Note: the PDK is modified. The flow below ran on IHP SG13G2 with a modified .lib file, in which the cells' delays, pin capacitances and power were randomly rescaled. The results are therefore not those of the original IHP SG13G2. The other PDK files (.lef, .gds, wire RC) are unchanged.

[config.mk]
export PLATFORM = ihp-sg13g2
export DESIGN_NAME = slot_payout_scorer
export DESIGN_NICKNAME = d
export VERILOG_FILES = /design/src/rtl/slot_payout_scorer.sv
export SDC_FILE = /design/constraint.sdc
export NUM_CORES = 1
export LEC_CHECK = 0
export ABC_AREA = 1
export CORE_ASPECT_RATIO = 1.25
export CORE_MARGIN = 22
export CORE_UTILIZATION = 25
export DETAILED_ROUTE_END_ITERATION = 10
export DONT_BUFFER_PORTS = 1
export LIB_FILES = /design/modified/sg13g2_stdcell_typ_1p20V_25C.lib
export SYNTH_ARGS = -nofsm -noshare
export SYNTH_HDL_FRONTEND = slang
export SYNTH_SLANG_ARGS = --single-unit
[constraint.sdc]
create_clock -name clk -period 1 [get_ports clk]
set_clock_uncertainty 0.1 [all_clocks]
set_input_delay 0.05 -clock clk [delete_from_list [all_inputs] [get_ports clk]]
set_output_delay 0.05 -clock clk [all_outputs]
set_load 0.01 [all_outputs]
[src/rtl/slot_payout_scorer.sv]
// rtl/slot_payout_scorer.sv - slot round scorer: owns credit, debits bet, scores reels, pays out one credit per clock.
// Optional SLOT_STATS_EN adds rounds_played/wins counters.
module slot_payout_scorer #(
  parameter int CREDIT_W    = 8,
  parameter int INIT_CREDIT = 10,
  parameter int BET         = 1,
  parameter int SETTLE_CYC  = 4,
  parameter int PAY_PAIR    = 1,
  parameter int PAY_TRIPLE  = 4,
  parameter int PAY_JACKPOT = 8
) (
  input  logic                clk,
  input  logic                rst,
  input  logic                round_start,
  input  logic                spin_done,
  input  logic [3:0]          h,
  input  logic [3:0]          m,
  input  logic [3:0]          l,
  output logic [CREDIT_W-1:0] credit,
  output logic                round_active,
  output logic                pay_busy,
  output logic [1:0]          win_code,
  output logic                no_credit
`ifdef SLOT_STATS_EN
  ,
  output logic [7:0]          rounds_played,
  output logic [7:0]          wins
`endif
);

  localparam logic [2:0] S_IDLE   = 3'd0;
  localparam logic [2:0] S_SPIN   = 3'd1;
  localparam logic [2:0] S_SETTLE = 3'd2;
  localparam logic [2:0] S_EVAL   = 3'd3;
  localparam logic [2:0] S_PAY    = 3'd4;

  localparam logic [CREDIT_W-1:0] CREDIT_MAX  = '1;
  localparam logic [CREDIT_W-1:0] CREDIT_INIT = CREDIT_W'(INIT_CREDIT);
  localparam logic [CREDIT_W-1:0] BET_C       = CREDIT_W'(BET);
  localparam logic [3:0]          SETTLE_C    = 4'(SETTLE_CYC);
  localparam logic [7:0]          AMT_PAIR    = 8'(PAY_PAIR);
  localparam logic [7:0]          AMT_TRIPLE  = 8'(PAY_TRIPLE);
  localparam logic [7:0]          AMT_JACKPOT = 8'(PAY_JACKPOT);

  logic [2:0]          state_q, state_d;
  logic [CREDIT_W-1:0] credit_q, credit_d;
  logic [3:0]          settle_cnt_q, settle_cnt_d;
  logic [7:0]          pay_cnt_q, pay_cnt_d;
  logic [3:0]          h_s_q, h_s_d, m_s_q, m_s_d, l_s_q, l_s_d;
  logic [1:0]          win_code_q, win_code_d;
  logic                no_credit_q, no_credit_d;

  logic                accept;
  logic [1:0]          eval_code;
  logic [7:0]          eval_amt;

  // Scoring looks only at the sampled reels, never the live inputs.
  always_comb begin
    eval_code = 2'd0;
    eval_amt  = 8'd0;
    if (h_s_q == m_s_q && m_s_q == l_s_q) begin
      if (h_s_q == 4'd3) begin
        eval_code = 2'd3;
        eval_amt  = AMT_JACKPOT;
      end else begin
        eval_code = 2'd2;
        eval_amt  = AMT_TRIPLE;
      end
    end else if (h_s_q == m_s_q || m_s_q == l_s_q || h_s_q == l_s_q) begin
      eval_code = 2'd1;
      eval_amt  = AMT_PAIR;
    end
  end

  always_comb begin
    state_d      = state_q;
    credit_d     = credit_q;
    settle_cnt_d = settle_cnt_q;
    pay_cnt_d    = pay_cnt_q;
    h_s_d        = h_s_q;
    m_s_d        = m_s_q;
    l_s_d        = l_s_q;
    win_code_d   = win_code_q;
    no_credit_d  = 1'b0;
    accept       = 1'b0;
    case (state_q)
      S_IDLE: begin
        if (round_start) begin
          if (credit_q >= BET_C) begin
            accept     = 1'b1;
            credit_d   = credit_q - BET_C;
            win_code_d = 2'd0;
            state_d    = S_SPIN;
          end else begin
            no_credit_d = 1'b1;
          end
        end
      end
      S_SPIN: begin
        if (spin_done) begin
          settle_cnt_d = SETTLE_C;
          state_d      = S_SETTLE;
        end
      end
      S_SETTLE: begin
        if (settle_cnt_q == 4'd0) begin
          h_s_d   = h;
          m_s_d   = m;
          l_s_d   = l;
          state_d = S_EVAL;
        end else begin
          settle_cnt_d = settle_cnt_q - 4'd1;
        end
      end
      S_EVAL: begin
        win_code_d = eval_code;
        if (eval_amt == 8'd0) begin
          state_d = S_IDLE;
        end else begin
          pay_cnt_d = eval_amt;
          state_d   = S_PAY;
        end
      end
      S_PAY: begin
        // Saturated credit still burns the remaining payout cycles.
        if (credit_q != CREDIT_MAX) credit_d = credit_q + 1'b1;
        pay_cnt_d = pay_cnt_q - 8'd1;
        if (pay_cnt_q <= 8'd1) state_d = S_IDLE;
      end
      default: state_d = S_IDLE;
    endcase
  end

  always_ff @(posedge clk) begin
    if (rst) begin
      state_q      <= S_IDLE;
      credit_q     <= CREDIT_INIT;
      settle_cnt_q <= 4'd0;
      pay_cnt_q    <= 8'd0;
      h_s_q        <= 4'd0;
      m_s_q        <= 4'd0;
      l_s_q        <= 4'd0;
      win_code_q   <= 2'd0;
      no_credit_q  <= 1'b0;
    end else begin
      state_q      <= state_d;
      credit_q     <= credit_d;
      settle_cnt_q <= settle_cnt_d;
      pay_cnt_q    <= pay_cnt_d;
      h_s_q        <= h_s_d;
      m_s_q        <= m_s_d;
      l_s_q        <= l_s_d;
      win_code_q   <= win_code_d;
      no_credit_q  <= no_credit_d;
    end
  end

  assign credit       = credit_q;
  assign round_active = (state_q != S_IDLE);
  assign pay_busy     = (state_q == S_PAY);
  assign win_code     = win_code_q;
  assign no_credit    = no_credit_q;

`ifdef SLOT_STATS_EN
  logic [7:0] rounds_q, wins_q;

  always_ff @(posedge clk) begin
    if (rst) begin
      rounds_q <= 8'd0;
      wins_q   <= 8'd0;
    end else begin
      if (accept && rounds_q != 8'hFF) rounds_q <= rounds_q + 8'd1;
      if (state_q == S_EVAL && eval_code != 2'd0 && wins_q != 8'hFF) wins_q <= wins_q + 8'd1;
    end
  end

  assign rounds_played = rounds_q;
  assign wins          = wins_q;
`endif

endmodule

[ihp-sg13g2_excerpts/config.mk]
# Excerpt of ihp-sg13g2/config.mk
# A value set with ?= is a default, which the design's own settings replace.
export DONT_USE_CELLS += \
sg13g2_lgcp_1 \
sg13g2_sighold \
sg13g2_slgcp_1 \
sg13g2_dfrbp_2
export CORE_MARGIN ?= 17.5
export PLACE_DENSITY ?= 0.65
export MIN_ROUTING_LAYER    ?= Metal2
export MAX_ROUTING_LAYER    ?= Metal5
[ihp-sg13g2_excerpts/tech.lef]
# Excerpt of ihp-sg13g2/lef/sg13g2_tech.lef
LAYER Metal2
  TYPE ROUTING ;
  DIRECTION VERTICAL ;
  PITCH 0.48 ;
  WIDTH 0.20 ;
END Metal2
LAYER Metal3
  TYPE ROUTING ;
  DIRECTION HORIZONTAL ;
  PITCH 0.42 ;
  WIDTH 0.20 ;
END Metal3
LAYER Metal4
  TYPE ROUTING ;
  DIRECTION VERTICAL ;
  PITCH 0.48 ;
  WIDTH 0.20 ;
END Metal4
LAYER Metal5
  TYPE ROUTING ;
  DIRECTION HORIZONTAL ;
  PITCH 0.42 ;
  WIDTH 0.20 ;
END Metal5
# Excerpt of ihp-sg13g2/lef/sg13g2_stdcell.lef
SITE CoreSite
  CLASS CORE ;
  SIZE 0.48 BY 3.78 ;
END CoreSite
[ihp-sg13g2_excerpts/setRC.tcl]
# Excerpt of ihp-sg13g2/setRC.tcl
# kohm/um and pF/um, for estimates until the routed wires are extracted.
set_layer_rc -layer Metal2 -resistance 2.53519E-03 -capacitance 1.69121E-04
set_layer_rc -layer Metal3 -resistance 1.54329E-03 -capacitance 1.82832E-04
set_layer_rc -layer Metal4 -resistance 6.31424E-04 -capacitance 1.66454E-04
set_layer_rc -layer Metal5 -resistance 6.84051E-04 -capacitance 8.57431E-05
set_wire_rc -signal -resistance 2.07259E-03 -capacitance 1.73072E-04
set_wire_rc -clock -resistance 2.48603E-03 -capacitance 1.44812E-04
[ihp-sg13g2_excerpts/modified/cells.lib]
/* modified .lib: these are not the original PDK's values */
/* An excerpt, not the whole library; the values are the modified ones that the flow read. It holds,
   for a selection of cell families, the type with the most instances after synthesis of the first
   run. Some cells of the worst setup path after layout of the first run are included. Delay tables
   are given for some arcs of that path, cut to the rows and columns near its slews and loads. Of an
   arc's conditions, only those that set its delay on the path are kept. Further tables are
   examples, with their first few index points only. Other cells, attributes and tables are omitted.
   */
/* /design/modified/sg13g2_stdcell_typ_1p20V_25C.lib (modified) */
library (sg13g2_stdcell_typ_1p20V_25C) {
  delay_model : table_lookup;
  capacitive_load_unit (1,pf);
  leakage_power_unit : "1pW";
  time_unit : "1ns";
  voltage_unit : "1V";
  nom_voltage : 1.2;
  power_lut_template (POWER_7x7ds1) {
    variable_1 : input_transition_time;
    variable_2 : total_output_net_capacitance;
  }
  lu_table_template (TIMING_DELAY_7x7ds1) {
    variable_1 : input_net_transition;
    variable_2 : total_output_net_capacitance;
  }
  power_lut_template (passive_POWER_7x1ds1) {
    variable_1 : input_transition_time;
  }
  cell (sg13g2_a21o_1) {
    area : 12.7008;
    cell_leakage_power : 85.4798;
    pin (X) {
      direction : "output";
      function : "((A1*A2)+B1)";
      max_capacitance : 0.3;
      timing () {
        related_pin : "B1";
        timing_sense : positive_unate;
        timing_type : combinational;
        when : "(A1 * !A2)";
        cell_rise (TIMING_DELAY_7x7ds1) {
          index_1 ("0.0186, 0.0966, 0.174");
          index_2 ("0.001, 0.0234, 0.039");
          values ( \
            "0.0380836, 0.085811, 0.116967", \
            "0.062603, 0.111454, 0.142707", \
            "0.077904, 0.128435, 0.159701" \
          );
        }
      }
    }
    pin (A1) {
      direction : "input";
      capacitance : 0.00407637;
      rise_capacitance : 0.00406497;
      fall_capacitance : 0.00408779;
    }
    pin (A2) {
      direction : "input";
      capacitance : 0.00421101;
      rise_capacitance : 0.00427708;
      fall_capacitance : 0.00414492;
    }
    pin (B1) {
      direction : "input";
      capacitance : 0.00394744;
      rise_capacitance : 0.00404394;
      fall_capacitance : 0.00385097;
    }
  }
  cell (sg13g2_and3_1) {
    area : 12.7008;
    cell_leakage_power : 142.262;
    pin (X) {
      direction : "output";
      function : "(A*B*C)";
      max_capacitance : 0.3;
      timing () {
        related_pin : "A";
        timing_sense : positive_unate;
        timing_type : combinational;
        cell_rise (TIMING_DELAY_7x7ds1) {
          index_1 ("0.0186, 0.0966, 0.174");
          index_2 ("0.001, 0.0234");
          values ( \
            "0.0836074, 0.153922", \
            "0.113181, 0.183971", \
            "0.13471, 0.206927" \
          );
        }
      }
    }
    pin (A) {
      direction : "input";
      capacitance : 0.00362608;
      rise_capacitance : 0.0036159;
      fall_capacitance : 0.00363625;
    }
    pin (B) {
      direction : "input";
      capacitance : 0.00359561;
      rise_capacitance : 0.00365584;
      fall_capacitance : 0.00353537;
    }
    pin (C) {
      direction : "input";
      capacitance : 0.00360715;
      rise_capacitance : 0.00368455;
      fall_capacitance : 0.00352974;
    }
  }
  cell (sg13g2_buf_4) {
    area : 14.5152;
    cell_leakage_power : 185.545;
    pin (X) {
      direction : "output";
      function : "A";
      max_capacitance : 1.2;
      timing () {
        related_pin : "A";
        timing_sense : positive_unate;
        timing_type : combinational;
        cell_fall (TIMING_DELAY_7x7ds1) {
          index_1 ("0.0186, 0.0966");
          index_2 ("0.001, 0.0936");
          values ( \
            "0.0524535, 0.106383", \
            "0.0838699, 0.138646" \
          );
        }
      }
    }
    pin (A) {
      direction : "input";
      capacitance : 0.00422045;
      rise_capacitance : 0.00439949;
      fall_capacitance : 0.00404143;
    }
  }
  cell (sg13g2_dfrbpq_1) {
    area : 48.9888;
    cell_leakage_power : 372.677;
    pin (Q) {
      direction : "output";
      function : "IQ";
      max_capacitance : 0.3;
      timing () {
        related_pin : "CLK";
        timing_sense : non_unate;
        timing_type : rising_edge;
        cell_fall (TIMING_DELAY_7x7ds1) {
          index_1 ("0.0186, 0.0966");
          index_2 ("0.001, 0.0234, 0.039");
          values ( \
            "0.111085, 0.150565, 0.175486", \
            "0.138164, 0.177734, 0.202754" \
          );
        }
      }
    }
    pin (CLK) {
      direction : "input";
      capacitance : 0.00418222;
      rise_capacitance : 0.00448372;
      fall_capacitance : 0.00383046;
      internal_power () {
        rise_power (passive_POWER_7x1ds1) {
          index_1 ("0.0186, 0.0966, 0.174");
          values ( \
            "0.0202156, 0.0195087, 0.019557" \
          );
        }
      }
    }
    pin (D) {
      direction : "input";
      capacitance : 0.00214363;
      rise_capacitance : 0.00212839;
      fall_capacitance : 0.00215888;
    }
    pin (RESET_B) {
      direction : "input";
      capacitance : 0.00768086;
      rise_capacitance : 0.00769585;
      fall_capacitance : 0.00766835;
    }
    ff (IQ,IQN) {
      clear : "RESET_B'";
      clocked_on : "CLK";
      next_state : "D";
    }
  }
  cell (sg13g2_inv_1) {
    area : 5.4432;
    cell_leakage_power : 66.1534;
    pin (Y) {
      direction : "output";
      function : "!(A)";
      max_capacitance : 0.3;
      internal_power () {
        related_pin : "A";
        rise_power (POWER_7x7ds1) {
          index_1 ("0.0186, 0.0966, 0.174");
          index_2 ("0.001, 0.0234");
          values ( \
            "0.00200425, 0.00257734", \
            "0.00200365, 0.00225832", \
            "0.00224585, 0.0021848" \
          );
        }
      }
    }
    pin (A) {
      direction : "input";
      capacitance : 0.00389973;
      rise_capacitance : 0.00397011;
      fall_capacitance : 0.00382937;
    }
  }
  cell (sg13g2_inv_2) {
    area : 7.2576;
    pin (Y) {
      direction : "output";
      function : "!(A)";
      max_capacitance : 0.6;
      timing () {
        related_pin : "A";
        timing_sense : negative_unate;
        timing_type : combinational;
        cell_rise (TIMING_DELAY_7x7ds1) {
          index_1 ("0.0186, 0.0966");
          index_2 ("0.001, 0.0468");
          values ( \
            "0.0160936, 0.0758719", \
            "0.0302971, 0.114044" \
          );
        }
      }
    }
    pin (A) {
      direction : "input";
      capacitance : 0.00771784;
      rise_capacitance : 0.0078559;
      fall_capacitance : 0.00757976;
    }
  }
  cell (sg13g2_nand2_1) {
    area : 7.2576;
    cell_leakage_power : 44.6851;
    pin (Y) {
      direction : "output";
      function : "!(A*B)";
      max_capacitance : 0.3;
      internal_power () {
        related_pin : "B";
        rise_power (POWER_7x7ds1) {
          index_1 ("0.0186, 0.0966");
          index_2 ("0.001, 0.0234, 0.039");
          values ( \
            "0.00308822, 0.0033218, 0.00328273", \
            "0.00284671, 0.00310629, 0.00311451" \
          );
        }
      }
    }
    pin (A) {
      direction : "input";
      capacitance : 0.00303023;
      rise_capacitance : 0.00307402;
      fall_capacitance : 0.00298643;
    }
    pin (B) {
      direction : "input";
      capacitance : 0.00312703;
      rise_capacitance : 0.00325083;
      fall_capacitance : 0.00300321;
    }
  }
  cell (sg13g2_nand3_1) {
    area : 9.072;
    pin (Y) {
      direction : "output";
      function : "!(A*B*C)";
      max_capacitance : 0.3;
      timing () {
        related_pin : "A";
        timing_sense : negative_unate;
        timing_type : combinational;
        cell_fall (TIMING_DELAY_7x7ds1) {
          index_1 ("0.0186, 0.0966");
          index_2 ("0.001, 0.0234");
          values ( \
            "0.0281149, 0.115356", \
            "0.0444292, 0.138932" \
          );
        }
      }
    }
    pin (A) {
      direction : "input";
      capacitance : 0.00302376;
      rise_capacitance : 0.00306153;
      fall_capacitance : 0.00298599;
    }
    pin (B) {
      direction : "input";
      capacitance : 0.00315996;
      rise_capacitance : 0.00327066;
      fall_capacitance : 0.00304927;
    }
    pin (C) {
      direction : "input";
      capacitance : 0.00312813;
      rise_capacitance : 0.00325526;
      fall_capacitance : 0.00300099;
    }
  }
  cell (sg13g2_nor2_2) {
    area : 10.8864;
    cell_leakage_power : 99.5166;
    pin (Y) {
      direction : "output";
      function : "!(A+B)";
      max_capacitance : 0.3;
      timing () {
        related_pin : "A";
        timing_sense : negative_unate;
        timing_type : combinational;
        cell_rise (TIMING_DELAY_7x7ds1) {
          index_1 ("0.0186, 0.0966");
          index_2 ("0.001, 0.0234");
          values ( \
            "0.0433341, 0.116823", \
            "0.0690009, 0.150588" \
          );
        }
      }
    }
    pin (A) {
      direction : "input";
      capacitance : 0.00725415;
      rise_capacitance : 0.007197;
      fall_capacitance : 0.0073113;
    }
    pin (B) {
      direction : "input";
      capacitance : 0.0070054;
      rise_capacitance : 0.0071889;
      fall_capacitance : 0.00682189;
    }
  }
  cell (sg13g2_o21ai_1) {
    area : 9.072;
    cell_leakage_power : 94.98;
    pin (Y) {
      direction : "output";
      function : "!((A1+A2)*B1)";
      max_capacitance : 0.3;
      timing () {
        related_pin : "A2";
        timing_sense : negative_unate;
        timing_type : combinational;
        cell_rise (TIMING_DELAY_7x7ds1) {
          index_1 ("0.0186, 0.0966");
          index_2 ("0.001, 0.0234");
          values ( \
            "0.0356751, 0.131982", \
            "0.0536174, 0.153715" \
          );
        }
      }
    }
    pin (A1) {
      direction : "input";
      capacitance : 0.00364127;
      rise_capacitance : 0.00374131;
      fall_capacitance : 0.00354123;
    }
    pin (A2) {
      direction : "input";
      capacitance : 0.00360785;
      rise_capacitance : 0.00380974;
      fall_capacitance : 0.00340595;
    }
    pin (B1) {
      direction : "input";
      capacitance : 0.0034664;
      rise_capacitance : 0.00356359;
      fall_capacitance : 0.00336921;
    }
  }
  cell (sg13g2_tiehi) {
    area : 7.2576;
    cell_leakage_power : 50.5175;
    pin (L_HI) {
      direction : "output";
      function : "1";
    }
  }
  cell (sg13g2_xnor2_1) {
    area : 14.5152;
    cell_leakage_power : 126.599;
    pin (Y) {
      direction : "output";
      function : "!(A^B)";
      max_capacitance : 0.3;
      timing () {
        related_pin : "A";
        timing_sense : non_unate;
        timing_type : combinational;
        cell_rise (TIMING_DELAY_7x7ds1) {
          index_1 ("0.0186, 0.0966, 0.174");
          index_2 ("0.001, 0.0234, 0.039");
          values ( \
            "0.0484125, 0.165909, 0.245949", \
            "0.0729246, 0.194539, 0.274902", \
            "0.088152, 0.219267, 0.300324" \
          );
        }
      }
    }
    pin (A) {
      direction : "input";
      capacitance : 0.00702724;
      rise_capacitance : 0.00706873;
      fall_capacitance : 0.00698575;
    }
    pin (B) {
      direction : "input";
      capacitance : 0.00636039;
      rise_capacitance : 0.00638701;
      fall_capacitance : 0.00633376;
    }
  }
}
Results with the modified .lib:
### Yosys cells after proc, flatten, opt, wreduce, memory -nomap -nowiden

Index checks and enable logic that the tools add are counted.
Widths: inputs -> output; s select.

| storage, ports and cells | value |
|---|---|
| register bits | 38 |
| bits of input ports | 16 |
| output and inout port bits | 13 |
| word-level logic and storage cells | 78 |

| operators by class | value |
|---|---|
| $add $sub $neg | 4 |
| order comparisons | 2 |
| eq/ne operators | 17 |
| multiplexer cells | 26 |
| bitwise operators | 2 |
| reduce and logical (&&, ||, !) cells | 18 |

Operators with widths:

| kind | number |
|---|---|
| $mux 8 | 5 |
| $pmux 8 s2 | 2 |
| $mux 3 | 6 |
| $sub 8x1->8 const B | 2 |
| $pmux 3 s5 | 1 |
| $eq 4x4->1 | 3 |
| $mux 4 | 3 |
| $ne 2x2->1 const B | 6 |
| $add 8x1->8 const B | 1 |
| $ge 8x1->1 const B | 1 |
| $le 8x1->1 const B | 1 |
| $logic_not 8->1 | 1 |
| $ne 8x8->1 const B | 1 |
| $pmux 4 s2 | 1 |
| $reduce_bool 2->1 | 4 |
| $eq 3x2->1 const B | 2 |
| $mux 2 | 3 |
| $reduce_and 3->1 | 2 |
| $reduce_and 5->1 | 1 |
| $eq 4x2->1 const B | 1 |
| $logic_not 4->1 | 1 |
| $mux 1 | 4 |
| $ne 2x1->1 const B | 2 |
| $pmux 2 s2 | 1 |
| 11 further kinds | 14 |

### Depth between registers and ports, before layout

Gate-level depths: netlist of the first run.

| depth | value |
|---|---|
| word-level depth | 8 |
| depth in mapped cells | 14 |
| gate-level depth less buffers | 14 |

### Least setup slack after synthesis of the first run

Ideal clock, no wire load.

| path | value |
|---|---|
| path type | reg2reg |
| start point | register credit_q[2] (netlist: credit[2]) |
| end point | register credit_q[2] (netlist: credit[2]) |
| setup time | 82 ps |
| arrival | 688 ps |
| data required time | 818 ps |
| path slack | 130 ps |
| cell stages (with the launch flop) | 10 |
| path buffers | 1 |
| clock period less this slack | 870 ps |
| path through | dfrbpq_1 nand3_1 inv_1 nand4_1 o21ai_1 nand2_2 buf_8 o21ai_1 nand2_1 inv_1 |

| on the way | value |
|---|---|
| longest elaborated chain between the ends | 4 |
| elaborated cells on any way between the ends | 11 |
| classes of those cells | add/sub: 2; order compare: 1; eq/ne: 3; mux: 4; reduce/logical: 1 |

Ends and longest elaborated chain:

| element | line | text |
|---|---|---|
| from (decl) | 46 | `logic [CREDIT_W-1:0] credit_q, credit_d;` |
| from (signal assigned) | 147 | `credit_q <= credit_d;` |
| $sub 8x1->8 | 91 | `credit_d = credit_q - BET_C;` |
| $mux 8 | 89 | `if (credit_q >= BET_C) begin` |
| $mux 8 | 88 | `if (round_start) begin` |
| $pmux 8 s2 | 86 | `case (state_q)` |

Parallel ways exist; a longest one is shown, timed or not. The select of a mux whose other input is x is not followed.
A chain may end at the register's enable or synchronous reset.

### Worst setup path in the final report of the first run

| path | value |
|---|---|
| start point | register state_q[2] |
| end point | register m_s_q[3] |

| on the way | value |
|---|---|
| longest elaborated chain between the ends | 2 |

Ends and longest elaborated chain:

| element | line | text |
|---|---|---|
| from (decl) | 45 | `logic [2:0] state_q, state_d;` |
| from (signal assigned) | 146 | `state_q <= state_d;` |
| $eq 3x2->1 | 86 |  |
| $reduce_and 2->1 (no line) | -- |  |
| to (signal assigned) | 151 | `m_s_q <= m_s_d;` |
| to (decl) | 49 | `logic [3:0] h_s_q, h_s_d, m_s_q, m_s_d, l_s_q, l_s_d;` |

Every way passes these cells.

### The excerpt's cells in the synthesized netlist of the first run

Cells by type:

| cell | number | total area (um2) |
|---|---|---|
| nand2_1 | 97 | 704.0 |
| inv_1 | 88 | 479.0 |
| nand3_1 | 39 | 353.8 |
| dfrbpq_1 | 38 | 1,861.6 |
| o21ai_1 | 35 | 317.5 |
| a21o_1 | 16 | 203.2 |
| inv_2 | 5 | 36.3 |
| buf_4 | 4 | 58.1 |
| xnor2_1 | 2 | 29.0 |
| nor2_2 | 2 | 21.8 |
| and3_1 | 1 | 12.7 |
| tiehi | 1 | 7.3 |
| types not in the excerpt (10) | 33 | 346.6 |
| all cells | 361 | 4,430.8 |

### Worst setup path after layout of the first run, arc by arc

Loads are pin plus wire capacitance. Wire resistance can move a delay away from a plain table lookup.

| launch | value |
|---|---|
| path type | reg2reg |
| launch clock arrival | 0.1458 ns |

Arcs:

| cell | pins | transitions | wire delay to the input (ns) | slew at the input (ns) | load capacitance (pF) | arc delay (ns) | output arrival (ns) |
|---|---|---|---|---|---|---|---|
| dfrbpq_1 | CLK->Q | rise->fall | 0.0000 | 0.0246 | 0.0164 | 0.1402 | 0.2860 |
| nor2_2 | A->Y | fall->rise | 0.0001 | 0.0420 | 0.0114 | 0.0864 | 0.3725 |
| nand2_1 | A->Y | rise->fall | 0.0001 | 0.0734 | 0.0151 | 0.0726 | 0.4452 |
| inv_2 | A->Y | fall->rise | 0.0002 | 0.0653 | 0.0174 | 0.0510 | 0.4964 |
| nand3_1 | A->Y | rise->fall | 0.0002 | 0.0441 | 0.0085 | 0.0635 | 0.5601 |
| buf_4 | A->X | fall->fall | 0.0000 | 0.0599 | 0.0288 | 0.0851 | 0.6453 |
| buf_4 | A->X | fall->fall | 0.0008 | 0.0307 | 0.0404 | 0.0800 | 0.7260 |
| o21ai_1 | A2->Y | fall->rise | 0.0007 | 0.0373 | 0.0061 | 0.0621 | 0.7888 |
| a21o_1 | B1->X | rise->rise | 0.0001 | 0.0581 | 0.0049 | 0.0589 | 0.8478 |
| inv_1 | A->Y | rise->fall | 0.0000 | 0.0253 | 0.0035 | 0.0249 | 0.8728 |

| at the end point | value |
|---|---|
| arrival | 0.8728 ns |
| data required time | 0.9679 ns |
| path slack | 0.0951 ns |

Results with the modified .lib:
==> Implementation_results.wiki, run 1 <==
{| class="wikitable"
! Metric !! Value
|-
| Status || finished, final reports clean
|-
| Net count reported at finish || 462
|-
| Required time of the critical path || 0.97 ns
|-
| Antenna violations before repair || 0
|-
| Critical Path Start Type || flop
|-
| Fraction of final layout cells with drive strength greater than 1 || 0.0830
|-
| Number of buffers added on ports || 0
|-
| Class of the most critical setup path || flop to flop
|-
| Min setup slack post-route || 0.0951 ns
|-
| Via count of the first global-routing pass || 2,119
|-
| Int Power || 0.00537 W
|-
| CTS clock-pin slew for the worst setup and hold paths || 0.03 ns
|-
| TritonCTS Sinks || 38
|-
| Leading cell types in the layout, fill and taps excluded || 97 x nand2_1, 87 x inv_1, 39 x nand3_1
|-
| GRT Total Usage || 0.0348
|-
| Final Slew Violations || 0
|-
| Share of the clock period used by the worst path after layout || 0.905
|-
| Number of hold violations in the final report || 0
|-
| Power density cells || 1190 nW/um^2
|-
| Layout Utilization || 0.305
|-
| Area grow syn2layout || 20.4%
|-
| Number of gates on the worst path with buffers counted || 9
|-
| Number of warnings printed during yosys synthesis || 1
|-
| Number of antenna-violating nets in the routed design || 0
|-
| Number of iterations in the first detailed-routing pass || 5
|-
| Avg Cell Area, Syn || 12.3 sq um
|-
| Worst vdd ir || 0.0121 V
|-
| Sum of net half-perimeters after detailed placement || 5910 um
|-
| Proportion of power drawn by flip-flops and latches || 0.646
|-
| Clock root cell || buf_8
|-
| Pre-CTS worst setup slack || 0.0293 ns
|-
| Critical path capture point type || flop
|-
| Length in cells of the worst reg-to-reg path || 9
|-
| Worst Tran Pin Value || 0.150 ns
|-
| Num rows || 39
|-
| Synthesized flop and latch total || 38
|-
| Most common library cell in the layout ignoring fill and taps || nand2_1
|-
| Number of CTS-inserted buffers || 9
|-
| Number of distinct library cell variants in the gate-level netlist after synthesis || 22
|-
| Detail-routed net length per standard cell || 17.0 um
|-
| Switching Power || 0.00100 W
|-
| Global placement routability congestion || 0.496
|-
| Number of buffer and inverter stages on the critical path || 4
|-
| Pin count of the biggest net entering global routing || 9
|-
| Critical Path Most Common Cell || buf_4
|-
| Max transition margin || 0.940
|-
| Proportion of netlist area held by the largest area contributor || 0.420
|-
| Final hold slack || 0.0139 ns
|-
| Mapped cell area || 4430 sq um
|-
| Wire length of the first global-routing pass || 12,300 um
|-
| Diode insertion count for antenna repair || 0
|-
| Post-detailed-route via-to-cell ratio || 4.89
|-
| Final critical-path required period || 0.905 ns
|-
| Routed wire length || 7580 um
|-
| Area enclosed by the die boundary || 31,400 sq um
|-
| PnR Total Power || 0.00637 W
|-
| Sequential fraction of the synthesis area || 0.420
|-
| TAP cells || 0
|-
| Biggest area consumer among synthesized cells || dfrbpq_1
|-
| Worst hold path type || primary input to flop
|-
| Cell family with the largest share of critical-path delay || buffers and inverters
|-
| Peak clock frequency supported by timing || 1110 MHz
|-
| Die Wd || 163 um
|-
| Via count of the routed design || 2,179
|-
| Max H-tree Level || 3
|-
| Die span in y || 193 um
|-
| Leakage power summed over all cells || 662 nW
|-
| Clock insertion delay at the later pin of the skew report || 0.15 ns
|-
| Number of design rule violations left after detail routing || 0
|-
| Number of top-level pins || 29
|-
| Sequence of cells on the critical path || nor2_2, nand2_1, inv_2, nand3_1, buf_4, buf_4, o21ai_1, a21o_1, inv_1
|-
| Arrival time at the worst endpoint || 0.87 ns
|-
| Cell types occupying the most area after synthesis || dfrbpq_1 42%, nand2_1 16%, inv_1 11%
|-
| Clock tree from TritonCTS || done
|-
| Part of the total power dissipated in combinational logic || 0.130
|-
| Total overflow reported by the global router || 0
|-
| DR iter-0 viols || 122
|-
| Slowest stage cell on the critical path || dfrbpq_1
|-
| Max Cap Violations || 0
|-
| Crit path largest cell delay || 0.14 ns
|-
| Sum Neg Setup Slack || 0 ns
|-
| Pins over their fanout limit || 0
|-
| Hold-critical path depth || 4
|-
| CTS max path bufs || 2
|-
| Setup violators final || 0
|-
| Clock power frac || 0.224
|-
| Net switching share of the total power || 0.157
|-
| Critical-path maximum fanout || 8
|-
| Starting Density || 0.254
|-
| Core box area || 17,500 sq um
|-
| Instance count of the mapped netlist || 361
|-
| Unrepaired setup endpoints after global routing || no
|}
[state kept, by name, summed over array words and instances, names as in the netlist]
name and cells:
l_s_q 4, pay_cnt_q 8, no_credit 1, settle_cnt_q 4, h_s_q 4, credit 8, win_code 2, m_s_q 4
state_q 3
[through the flow]
step,cells,area (sq um)
floorplan,398,4700
global placement,417,4800
detailed placement,417,4800
CTS,443,5290
global route,446,5330
finish,446,5330
[cell type report]
| type | instances | area (sq um) |
|---|---|---|
| Multi-Input combinational cell | 218 | 1900 |
| Fill cell | 1196 | 12100 |
| Tie cell | 38 | 276 |
| Inverter | 95 | 539 |
| Sequential cell | 38 | 1870 |
| Timing Repair Buffer | 46 | 515 |
| Clock buffer | 11 | 241 |
[layer usage]
| layer | track usage | up-vias | wire, um |
|---|---|---|---|
| Metal5 | 0 | - | 0 |
| Metal4 | 0 | 0 | 130 |
| Metal3 | 0.0520 | 29 | 3220 |
| Metal2 | 0.0922 | 889 | 4230 |
| Metal1 | - | 1261 | - |
[synth_stat cells]
cell	instances
nand3b_1	2
dfrbpq_1	38
o21ai_1	35
and3_1	1
inv_4	2
nand2_2	3
nor3_1	1
nand2b_1	13
buf_8	2
inv_1	88
a21o_1	16
nand4_1	5
tiehi	1
buf_1	2
buf_2	1
nand3_1	39
buf_4	4
xnor2_1	2
nor2_1	2
nand2_1	97
inv_2	5
nor2_2	2
[power by group through the flow]
stage               clock network [W]  logic [W]  registers [W]
CTS                           0.00147   0.000810        0.00411
finish                        0.00143   0.000828        0.00412
floorplan                           0   0.000642        0.00412
detailed placement                  0   0.000758        0.00414
global route                  0.00152   0.000915        0.00413
global placement                    0   0.000743        0.00413
[worst register-to-register path: stages (launching register included)]
cell      delay, ns
dfrbpq_1       0.14
nor2_2         0.09
nand2_1        0.07
inv_2          0.05
nand3_1        0.06
buf_4          0.09
buf_4          0.08
o21ai_1        0.06
a21o_1         0.06
inv_1          0.02
[cell families (layout without fill, tap and decap cells)]
kind of cell	after synthesis	in the layout	synth area share
compound gates	51	51	0.118
xor+xnor	2	2	0.00655
buf+inv	104	152	0.150
flops	38	38	0.420
other cells	1	38	0.00164
simple gates	165	165	0.304
[path summary, 6_finish.rpt]
path,slack [ns],start,end
worst min register to register,0.11,settle_cnt_q[3],settle_cnt_q[3]
worst min-delay path,0.01,rst,m_s_q[0]
worst max-delay path,0.1,state_q[2],m_s_q[3]
worst max register to register,0.1,state_q[2],m_s_q[3]
[repair_timing]
action                     CTS  global route
hold buffers                15             0
hold endpoints to repair    17             0
setup buffers                0             3
setup endpoints to repair    0            22
gates resized for setup      0             4
Note: power is estimated with default switching activity, not from simulation.
==> inputs of run 2 (changes only) <==
--- a/config.mk
+++ b/config.mk
@@ -6,12 +6,12 @@
 export NUM_CORES = 1
 export LEC_CHECK = 0
 export ABC_AREA = 1
-export CORE_ASPECT_RATIO = 1.25
 export CORE_MARGIN = 22
 export CORE_UTILIZATION = 25
 export DETAILED_ROUTE_END_ITERATION = 10
 export DONT_BUFFER_PORTS = 1
 export LIB_FILES = /design/modified/sg13g2_stdcell_typ_1p20V_25C.lib
+export REMOVE_ABC_BUFFERS = 1
 export SYNTH_ARGS = -nofsm -noshare
 export SYNTH_HDL_FRONTEND = slang
 export SYNTH_SLANG_ARGS = --single-unit
Results with the modified .lib:
==> run 2 against run 1 <==
Compared with the run above: global-route usage about the same; clock power is 34% lower; first-iteration DRC count is 19% lower; register-to-register slack lost 0.02 ns; critical path depth decreased by 2; critical path type is now primary input to flop; largest cell class unchanged.
==> Implementation_results.wiki, run 2 (same netlist as run 1, synthesis figures left out) <==
{| class="wikitable"
! Metric !! Value
|-
| Slowest stage cell on the critical path || dlygate4sd3_1
|-
| Arrival time at the worst endpoint || 0.97 ns (+0.10 ns)
|-
| Area enclosed by the die boundary || 31,400 sq um (-0.24%)
|-
| Hold-critical path depth || 2 (-2)
|-
| Leading cell types in the layout, fill and taps excluded || 95 x nand2_1, 87 x inv_1, 39 x nand3_1
|-
| PnR Total Power || 0.00589 W (-7.5%)
|-
| Reg-to-Reg Start || state_q[0]
|-
| Class of the most critical setup path || primary input to flop
|-
| Diode insertion count for antenna repair || 0 (unchanged)
|-
| Sum of net half-perimeters after detailed placement || 6230 um (+5.5%)
|-
| Sequence of cells on the critical path || dlygate4sd3_1, inv_1, buf_4, buf_2, nand2_1, nand2b_1, inv_1
|-
| Fraction of final layout cells with drive strength greater than 1 || 0.0872 (+0.00429)
|-
| Worst Hold Path EP || settle_cnt_q[3]
|-
| Detail-routed net length per standard cell || 17.4 um (+2.4%)
|-
| Layout Utilization || 0.299 (-0.00628)
|-
| Number of design rule violations left after detail routing || 0 (unchanged)
|-
| Length in cells of the worst reg-to-reg path || 9 (unchanged)
|-
| Pin count of the biggest net entering global routing || 9 (unchanged)
|-
| Die span in y || 177 um (-8.1%)
|-
| Total area of sequential cells || 1870 sq um (about the same)
|-
| Critical Path Most Common Cell || inv_1
|-
| Antenna violations before repair || 0 (unchanged)
|-
| Via count of the first global-routing pass || 2,140 (+0.99%)
|-
| Status || finished, final reports clean
|-
| CTS max path bufs || 2 (unchanged)
|-
| Core box area || 17,600 sq um (+0.64%)
|-
| Number of buffer and inverter stages on the critical path || 5 (+1)
|-
| Worst vdd ir || 0.0104 V (-14%)
|-
| Critical Path Start Type || primary input
|-
| Total overflow reported by the global router || 0 (unchanged)
|-
| Pins over their fanout limit || 0 (unchanged)
|-
| CTS clock-pin slew for the worst setup and hold paths || 0.04 ns (about the same)
|-
| Required time of the critical path || 1.02 ns (+0.05 ns)
|-
| Clock insertion delay at the later pin of the skew report || 0.20 ns (+0.05 ns)
|-
| Final Slew Violations || 0 (unchanged)
|-
| Global placement routability congestion || 0.493 (-0.61%)
|-
| Worst Tran Pin Value || 0.166 ns (+0.0160 ns)
|-
| Number of top-level pins || 29 (unchanged)
|-
| Critical-path maximum fanout || 8 (unchanged)
|-
| Number of iterations in the first detailed-routing pass || 4 (-1)
|-
| Critical path capture point type || flop
|-
| Hold path startpoint || settle_cnt_q[3]
|-
| Net count reported at finish || 463 (+0.22%)
|-
| Share of the clock period used by the worst path after layout || 0.954 (+0.0490)
|-
| Max H-tree Level || 3 (unchanged)
|-
| Number of CTS-inserted buffers || 9 (unchanged)
|-
| Leakage power summed over all cells || 672 nW (+1.5%)
|-
| GRT Total Usage || 0.0347 (-0.000129)
|-
| DR iter-0 viols || 99 (-19%)
|-
| Clock tree from TritonCTS || done
|-
| Number of antenna-violating nets in the routed design || 0 (unchanged)
|-
| Power density cells || 1120 nW/um^2 (-6.2%)
|-
| Max Cap Violations || 0 (unchanged)
|-
| Cell family with the largest share of critical-path delay || buffers and inverters
|-
| Final critical-path required period || 0.954 ns (+0.0490 ns)
|-
| Multi-input combinational cell area || 1910 sq um (+0.57%)
|-
| Number of buffers added on ports || 0 (unchanged)
|-
| Fill cell instance count of the final layout || 1,210 (+1.2%)
|-
| Setup violators final || 0 (unchanged)
|-
| Crit path largest cell delay || 0.37 ns (+0.23 ns)
|-
| Post-detailed-route via-to-cell ratio || 5.05 (+3.4%)
|-
| R2r endpoint || h_s_q[0]
|-
| Clock root cell || buf_4
|-
| Internal reg-to-reg setup slack || 0.08 ns (-0.02 ns)
|-
| TAP cells || 0 (unchanged)
|-
| Area grow syn2layout || 18.7%
|-
| Starting Density || 0.252 (-0.00162)
|-
| Die Wd || 177 um (+8.6%)
|-
| Wire length of the first global-routing pass || 12,300 um (-0.18%)
|-
| Peak clock frequency supported by timing || 1050 MHz (-5.1%)
|-
| Worst hold path type || flop to flop
|-
| Most common library cell in the layout ignoring fill and taps || nand2_1
|-
| Max transition margin || 0.934 (-0.00637)
|-
| TritonCTS Sinks || 38 (unchanged)
|-
| Via count of the routed design || 2,258 (+3.6%)
|-
| Number of hold violations in the final report || 0 (unchanged)
|-
| Routed wire length || 7780 um (+2.7%)
|-
| Num rows || 35 (-10%)
|}
[run 2: cell count changes in the layout (fill, tap and decap cells not counted)]
cell / previous run / this run
dfrbpq_2: 3 / 4
buf_1: 21 / 24
nand2_2: 3 / 5
nor2_1: 2 / 1
dfrbpq_1: 35 / 34
nor2_2: 2 / 3
buf_8: 9 / 0
buf_4: 7 / 14
nand2_1: 97 / 95
[run 2: how the worst max path moves through the flow]
stage / start / endpoint / slack (ns) / cells after the start
global route: state_q[0] / credit[0] / -0.001 / 12
floorplan: state_q[2] / settle_cnt_q[2] / -0.17 / 9
global placement: credit[2] / credit[2] / 0.08 / 9
finish: rst / credit[7] / 0.05 / 7
detailed placement: state_q[0] / m_s_q[0] / 0.04 / 9
CTS: state_q[0] / m_s_q[0] / 0.03 / 9
[run 2: layer usage]
layer / track usage / routed length, um / vias up
Metal1: - / - / 1264
Metal2: 0.0853 / 4240 / 944
Metal3: 0.0568 / 3360 / 50
Metal4: 0 / 183 / 0
Metal5: 0 / 0 / -
[run 2: where the power goes]
| group | internal, W | switching, W | total, W |
|---|---|---|---|
| sequential | 0.00403 | 0.0000692 | 0.00410 |
| combinational | 0.000403 | 0.000439 | 0.000842 |
| clock | 0.000509 | 0.000440 | 0.000949 |
[run 2: what timing repair did]
| item | in CTS | in global routing |
|---|---|---|
| endpoints found under the hold margin | 19 | 0 |
| endpoints found under the setup margin | 0 | 10 |
| resized for setup | 0 | 11 |
| setup buffers | 0 | 6 |
| hold buffers | 15 | 0 |
[run 2: worst register-to-register path: stages (launching register included)]
cell and delay, ns:
dfrbpq_2 0.15, nor2_2 0.11, nand2_2 0.06, inv_2 0.04, nand3_1 0.05, buf_4 0.08, buf_1 0.10, o21ai_1 0.08
a21o_1 0.06, inv_1 0.02
[run 2: layout make-up]
class | instances | share of cell area
multi-input combinational | 218 | 0.363
clock buffer | 11 | 0.0304
timing repair buffer | 47 | 0.0966
sequential | 38 | 0.355
inverter | 95 | 0.102
tie | 38 | 0.0524
[run 2: stage by stage]
stage | hold WS [ns] | cells | setup slack (ns) | cell area, sq um | setup TNS (ns)
CTS | 0.117 | 441 | 0.0263 | 5190 | 0
finish | 0.117 | 447 | 0.0461 | 5260 | 0
floorplan | 0.00295 | 389 | -0.167 | 4570 | -1.50
global route | 0.136 | 447 | -0.00142 | 5260 | -0.00142
detailed placement | 0.0294 | 415 | 0.0365 | 4780 | 0
global placement | 0.0256 | 415 | 0.0828 | 4780 | 0
==> inputs of run 3 (changes only) <==
--- a/config.mk
+++ b/config.mk
@@ -10,8 +10,10 @@
 export CORE_UTILIZATION = 25
 export DETAILED_ROUTE_END_ITERATION = 10
 export DONT_BUFFER_PORTS = 1
+export GPL_TIMING_DRIVEN = 0
 export LIB_FILES = /design/modified/sg13g2_stdcell_typ_1p20V_25C.lib
 export REMOVE_ABC_BUFFERS = 1
+export SKIP_LAST_GASP = 1
 export SYNTH_ARGS = -nofsm -noshare
 export SYNTH_HDL_FRONTEND = slang
 export SYNTH_SLANG_ARGS = --single-unit
==> constraint.sdc (replaced) <==
create_clock -name clk -period 0.8 [get_ports clk]
set_clock_uncertainty 0.1 [all_clocks]
set_input_delay 0.04 -clock clk [delete_from_list [all_inputs] [get_ports clk]]
set_output_delay 0.04 -clock clk [all_outputs]
set_load 0.01 [all_outputs]
Results with the modified .lib:
==> run 3 against run 2 <==
Compared with the run above: the flow now finishes with violations (hold timing, setup timing); die area unchanged; clock power up 29%; sequential share of layout area down 3.9 points; power up 32%; non-clock buffer count up 51; worst setup slack worse by 0.21 ns; combinational power up 63%; routed wire length up 22%; cell count up 11%; count of clock-buffer cells in the layout unchanged; critical path type is now flop to flop.
==> Implementation_results.wiki, run 3 (same netlist as run 1, synthesis figures left out) <==
{| class="wikitable"
! Metric !! Value
|-
| Status || complete, but fails checks
|-
| Violations in the final reports || hold timing, setup timing
|-
| Hold-fix buffer count after cts || 17 (+2)
|-
| TritonCTS Sinks || 38 (unchanged)
|-
| Diode insertion count for antenna repair || 0 (unchanged)
|-
| Core box area || 17,600 sq um (unchanged)
|-
| Max Cap Violations || 0 (unchanged)
|-
| Min setup slack post-route || -0.165 ns (-0.211 ns)
|-
| Fraction of final layout cells with drive strength greater than 1 || 0.211 (+0.124)
|-
| Via count of the routed design || 2,476 (+9.7%)
|-
| Critical-path maximum fanout || 8 (unchanged)
|-
| Layout Utilization || 0.341 (+0.0423)
|-
| Reg-to-Reg Start || state_q[2]
|-
| Clock tree from TritonCTS || done
|-
| Unrepaired setup endpoints after global routing || yes
|-
| Routed length on Metal2 || 5360 um (+26%)
|-
| Antenna violations before repair || 0 (unchanged)
|-
| Crit path largest cell delay || 0.15 ns (-0.22 ns)
|-
| Critical Path Start Type || flop
|-
| Post-detailed-route via-to-cell ratio || 4.97 (-1.6%)
|-
| Pre-CTS worst setup slack || -0.534 ns (-0.570 ns)
|-
| Num rows || 35 (unchanged)
|-
| Sequence of cells on the critical path || nor2_2, nand2_2, inv_2, nand3_1, buf_4, buf_8, o21ai_1, a21o_1, inv_1
|-
| Start point of the critical path || state_q[2]
|-
| CTS clock-pin slew for the worst setup and hold paths || 0.04 ns (about the same)
|-
| Leading cell types in the layout, fill and taps excluded || 79 x nand2_1, 68 x inv_1, 63 x buf_1
|-
| Clock root cell || buf_4
|-
| Detail-routed net length per standard cell || 19.1 um (+9.6%)
|-
| Share of the clock period used by the worst path after layout || 1.21
|-
| Area enclosed by the die boundary || 31,400 sq um (unchanged)
|-
| CTS max path bufs || 2 (unchanged)
|-
| GRT Total Usage || 0.0400 (+0.00530)
|-
| Required time of the critical path || 0.82 ns (-0.20 ns)
|-
| Sum Neg Setup Slack || -3.97 ns (-3.97 ns)
|-
| Wire length on Metal4 || 302 um (+65%)
|-
| Most common library cell in the layout ignoring fill and taps || nand2_1
|-
| Area grow syn2layout || 35.5%
|-
| Wire length of the first global-routing pass || 14,200 um (+16%)
|-
| TAP cells || 0 (unchanged)
|-
| Number of antenna-violating nets in the routed design || 0 (unchanged)
|-
| Critical path capture point type || flop
|-
| Final Slew Violations || 0 (unchanged)
|-
| Net count reported at finish || 514 (+11%)
|-
| Final critical-path required period || 0.965 ns
|-
| Class of the most critical setup path || flop to flop
|-
| Cell area after placement || 4670 sq um (-2.3%)
|-
| Peak clock frequency supported by timing || 1040 MHz
|-
| Worst vdd ir || 0.00723 V (-31%)
|-
| Via count of the first global-routing pass || 2,356 (+10%)
|-
| Number of iterations in the first detailed-routing pass || 4 (unchanged)
|-
| Arrival time at the worst endpoint || 0.98 ns (about the same)
|-
| Number of CTS-inserted buffers || 9 (unchanged)
|-
| Starting Density || 0.252 (unchanged)
|-
| Number of top-level pins || 29 (unchanged)
|-
| Die span in y || 177 um (unchanged)
|-
| Internal reg-to-reg setup slack || -0.16 ns (-0.24 ns)
|-
| Die Wd || 177 um (unchanged)
|-
| Fill cell instance count of the final layout || 1,196 (-1.2%)
|-
| Clock insertion delay at the later pin of the skew report || 0.20 ns (about the same)
|-
| Global placement routability congestion || 0.495 (+0.45%)
|-
| Total overflow reported by the global router || 0 (unchanged)
|-
| Multi-input combinational cell area || 1980 sq um (+3.9%)
|-
| Number of design rule violations left after detail routing || 0 (unchanged)
|-
| Max H-tree Level || 3 (unchanged)
|-
| Max transition margin || 0.938 (+0.00471)
|-
| Final design instance area without fill || 6000 sq um (+14%)
|-
| Pin count of the biggest net entering global routing || 9 (unchanged)
|-
| Worst Tran Pin Value || 0.154 ns (-0.0118 ns)
|-
| Number of buffers added on ports || 0 (unchanged)
|-
| Routed wire length || 9500 um (+22%)
|-
| Pins over their fanout limit || 0 (unchanged)
|-
| Power density cells || 1300 nW/um^2 (+16%)
|-
| DR iter-0 viols || 117 (+18%)
|-
| Final hold slack || -0.0919 ns (-0.209 ns)
|-
| Total area of sequential cells || 1900 sq um (+1.7%)
|-
| Sum of net half-perimeters after detailed placement || 6060 um (-2.7%)
|-
| Metal3 wire length || 3840 um (+14%)
|-
| Hold path startpoint || l[1]
|-
| Number of buffer and inverter stages on the critical path || 4 (-1)
|-
| Leakage power summed over all cells || 635 nW (-5.5%)
|-
| Worst hold path type || primary input to flop
|-
| Cell family with the largest share of critical-path delay || simple AND/OR/NAND/NOR gates
|-
| Number of hold violations in the final report || 1 (+1)
|-
| Slowest stage cell on the critical path || dfrbpq_2
|-
| Setup violators final || 37 (+37)
|}
==> run 3: cell types whose count changed in the layout (fill, tap and decap cells not counted), sizes merged <==
cell         delta
buf            +49
dlygate4sd3     +2
==> run 3: worst register-to-register path: stages (launching register included) <==
cell and delay, ns:
dfrbpq_2 0.15, nor2_2 0.12, nand2_2 0.06, inv_2 0.03, nand3_1 0.10, buf_4 0.11
buf_8 0.07, o21ai_1 0.07, a21o_1 0.07, inv_1 0.03
==> run 3: worst paths after layout <==
path / end / cells past startpoint
hold / removal: l_s_q[1] / 3
hold reg to reg: settle_cnt_q[3] / 2
setup reg to reg: l_s_q[1] / 9
setup / recovery: l_s_q[1] / 9
==> run 3: area by class of cell <==
| cell class | count | area share |
|---|---|---|
| clock buffers | 11 | 0.0266 |
| flip-flops and latches | 38 | 0.317 |
| repair buffers | 98 | 0.178 |
| multi-input cells | 218 | 0.330 |
| tie cells | 38 | 0.0459 |
| inverters | 95 | 0.103 |
==> run 3: report_power, final <==
group	switching, W	internal (W)	total (W)
Combinational	0.000648	0.000723	0.00137
Clock	0.000583	0.000637	0.00122
Sequential	0.000116	0.00507	0.00519
==> run 3: metrics by stage <==
step / cells / power, W / hold slack [ns]
CTS: 487 / 0.00767 / -0.116
finish: 498 / 0.00778 / -0.0919
global placement: 389 / 0.00603 / 0.0128
detailed placement: 403 / 0.00608 / 0.0171
global route: 498 / 0.00802 / -0.104
floorplan: 389 / 0.00591 / -0.00705
==> run 3: what timing repair did <==
item                       CTS  global route
setup endpoints to repair   37            38
pin swaps                   23            21
gates resized for setup     82            27
setup buffers               76            13
hold endpoints to repair    24             1
==> run 3: routing by layer <==
layer,up-vias,GRT usage,share of wire
Metal1,1368,-,-
Metal2,1052,0.103,0.56
Metal3,56,0.0618,0.40
Metal4,0,0,0.032
Metal5,-,0,0
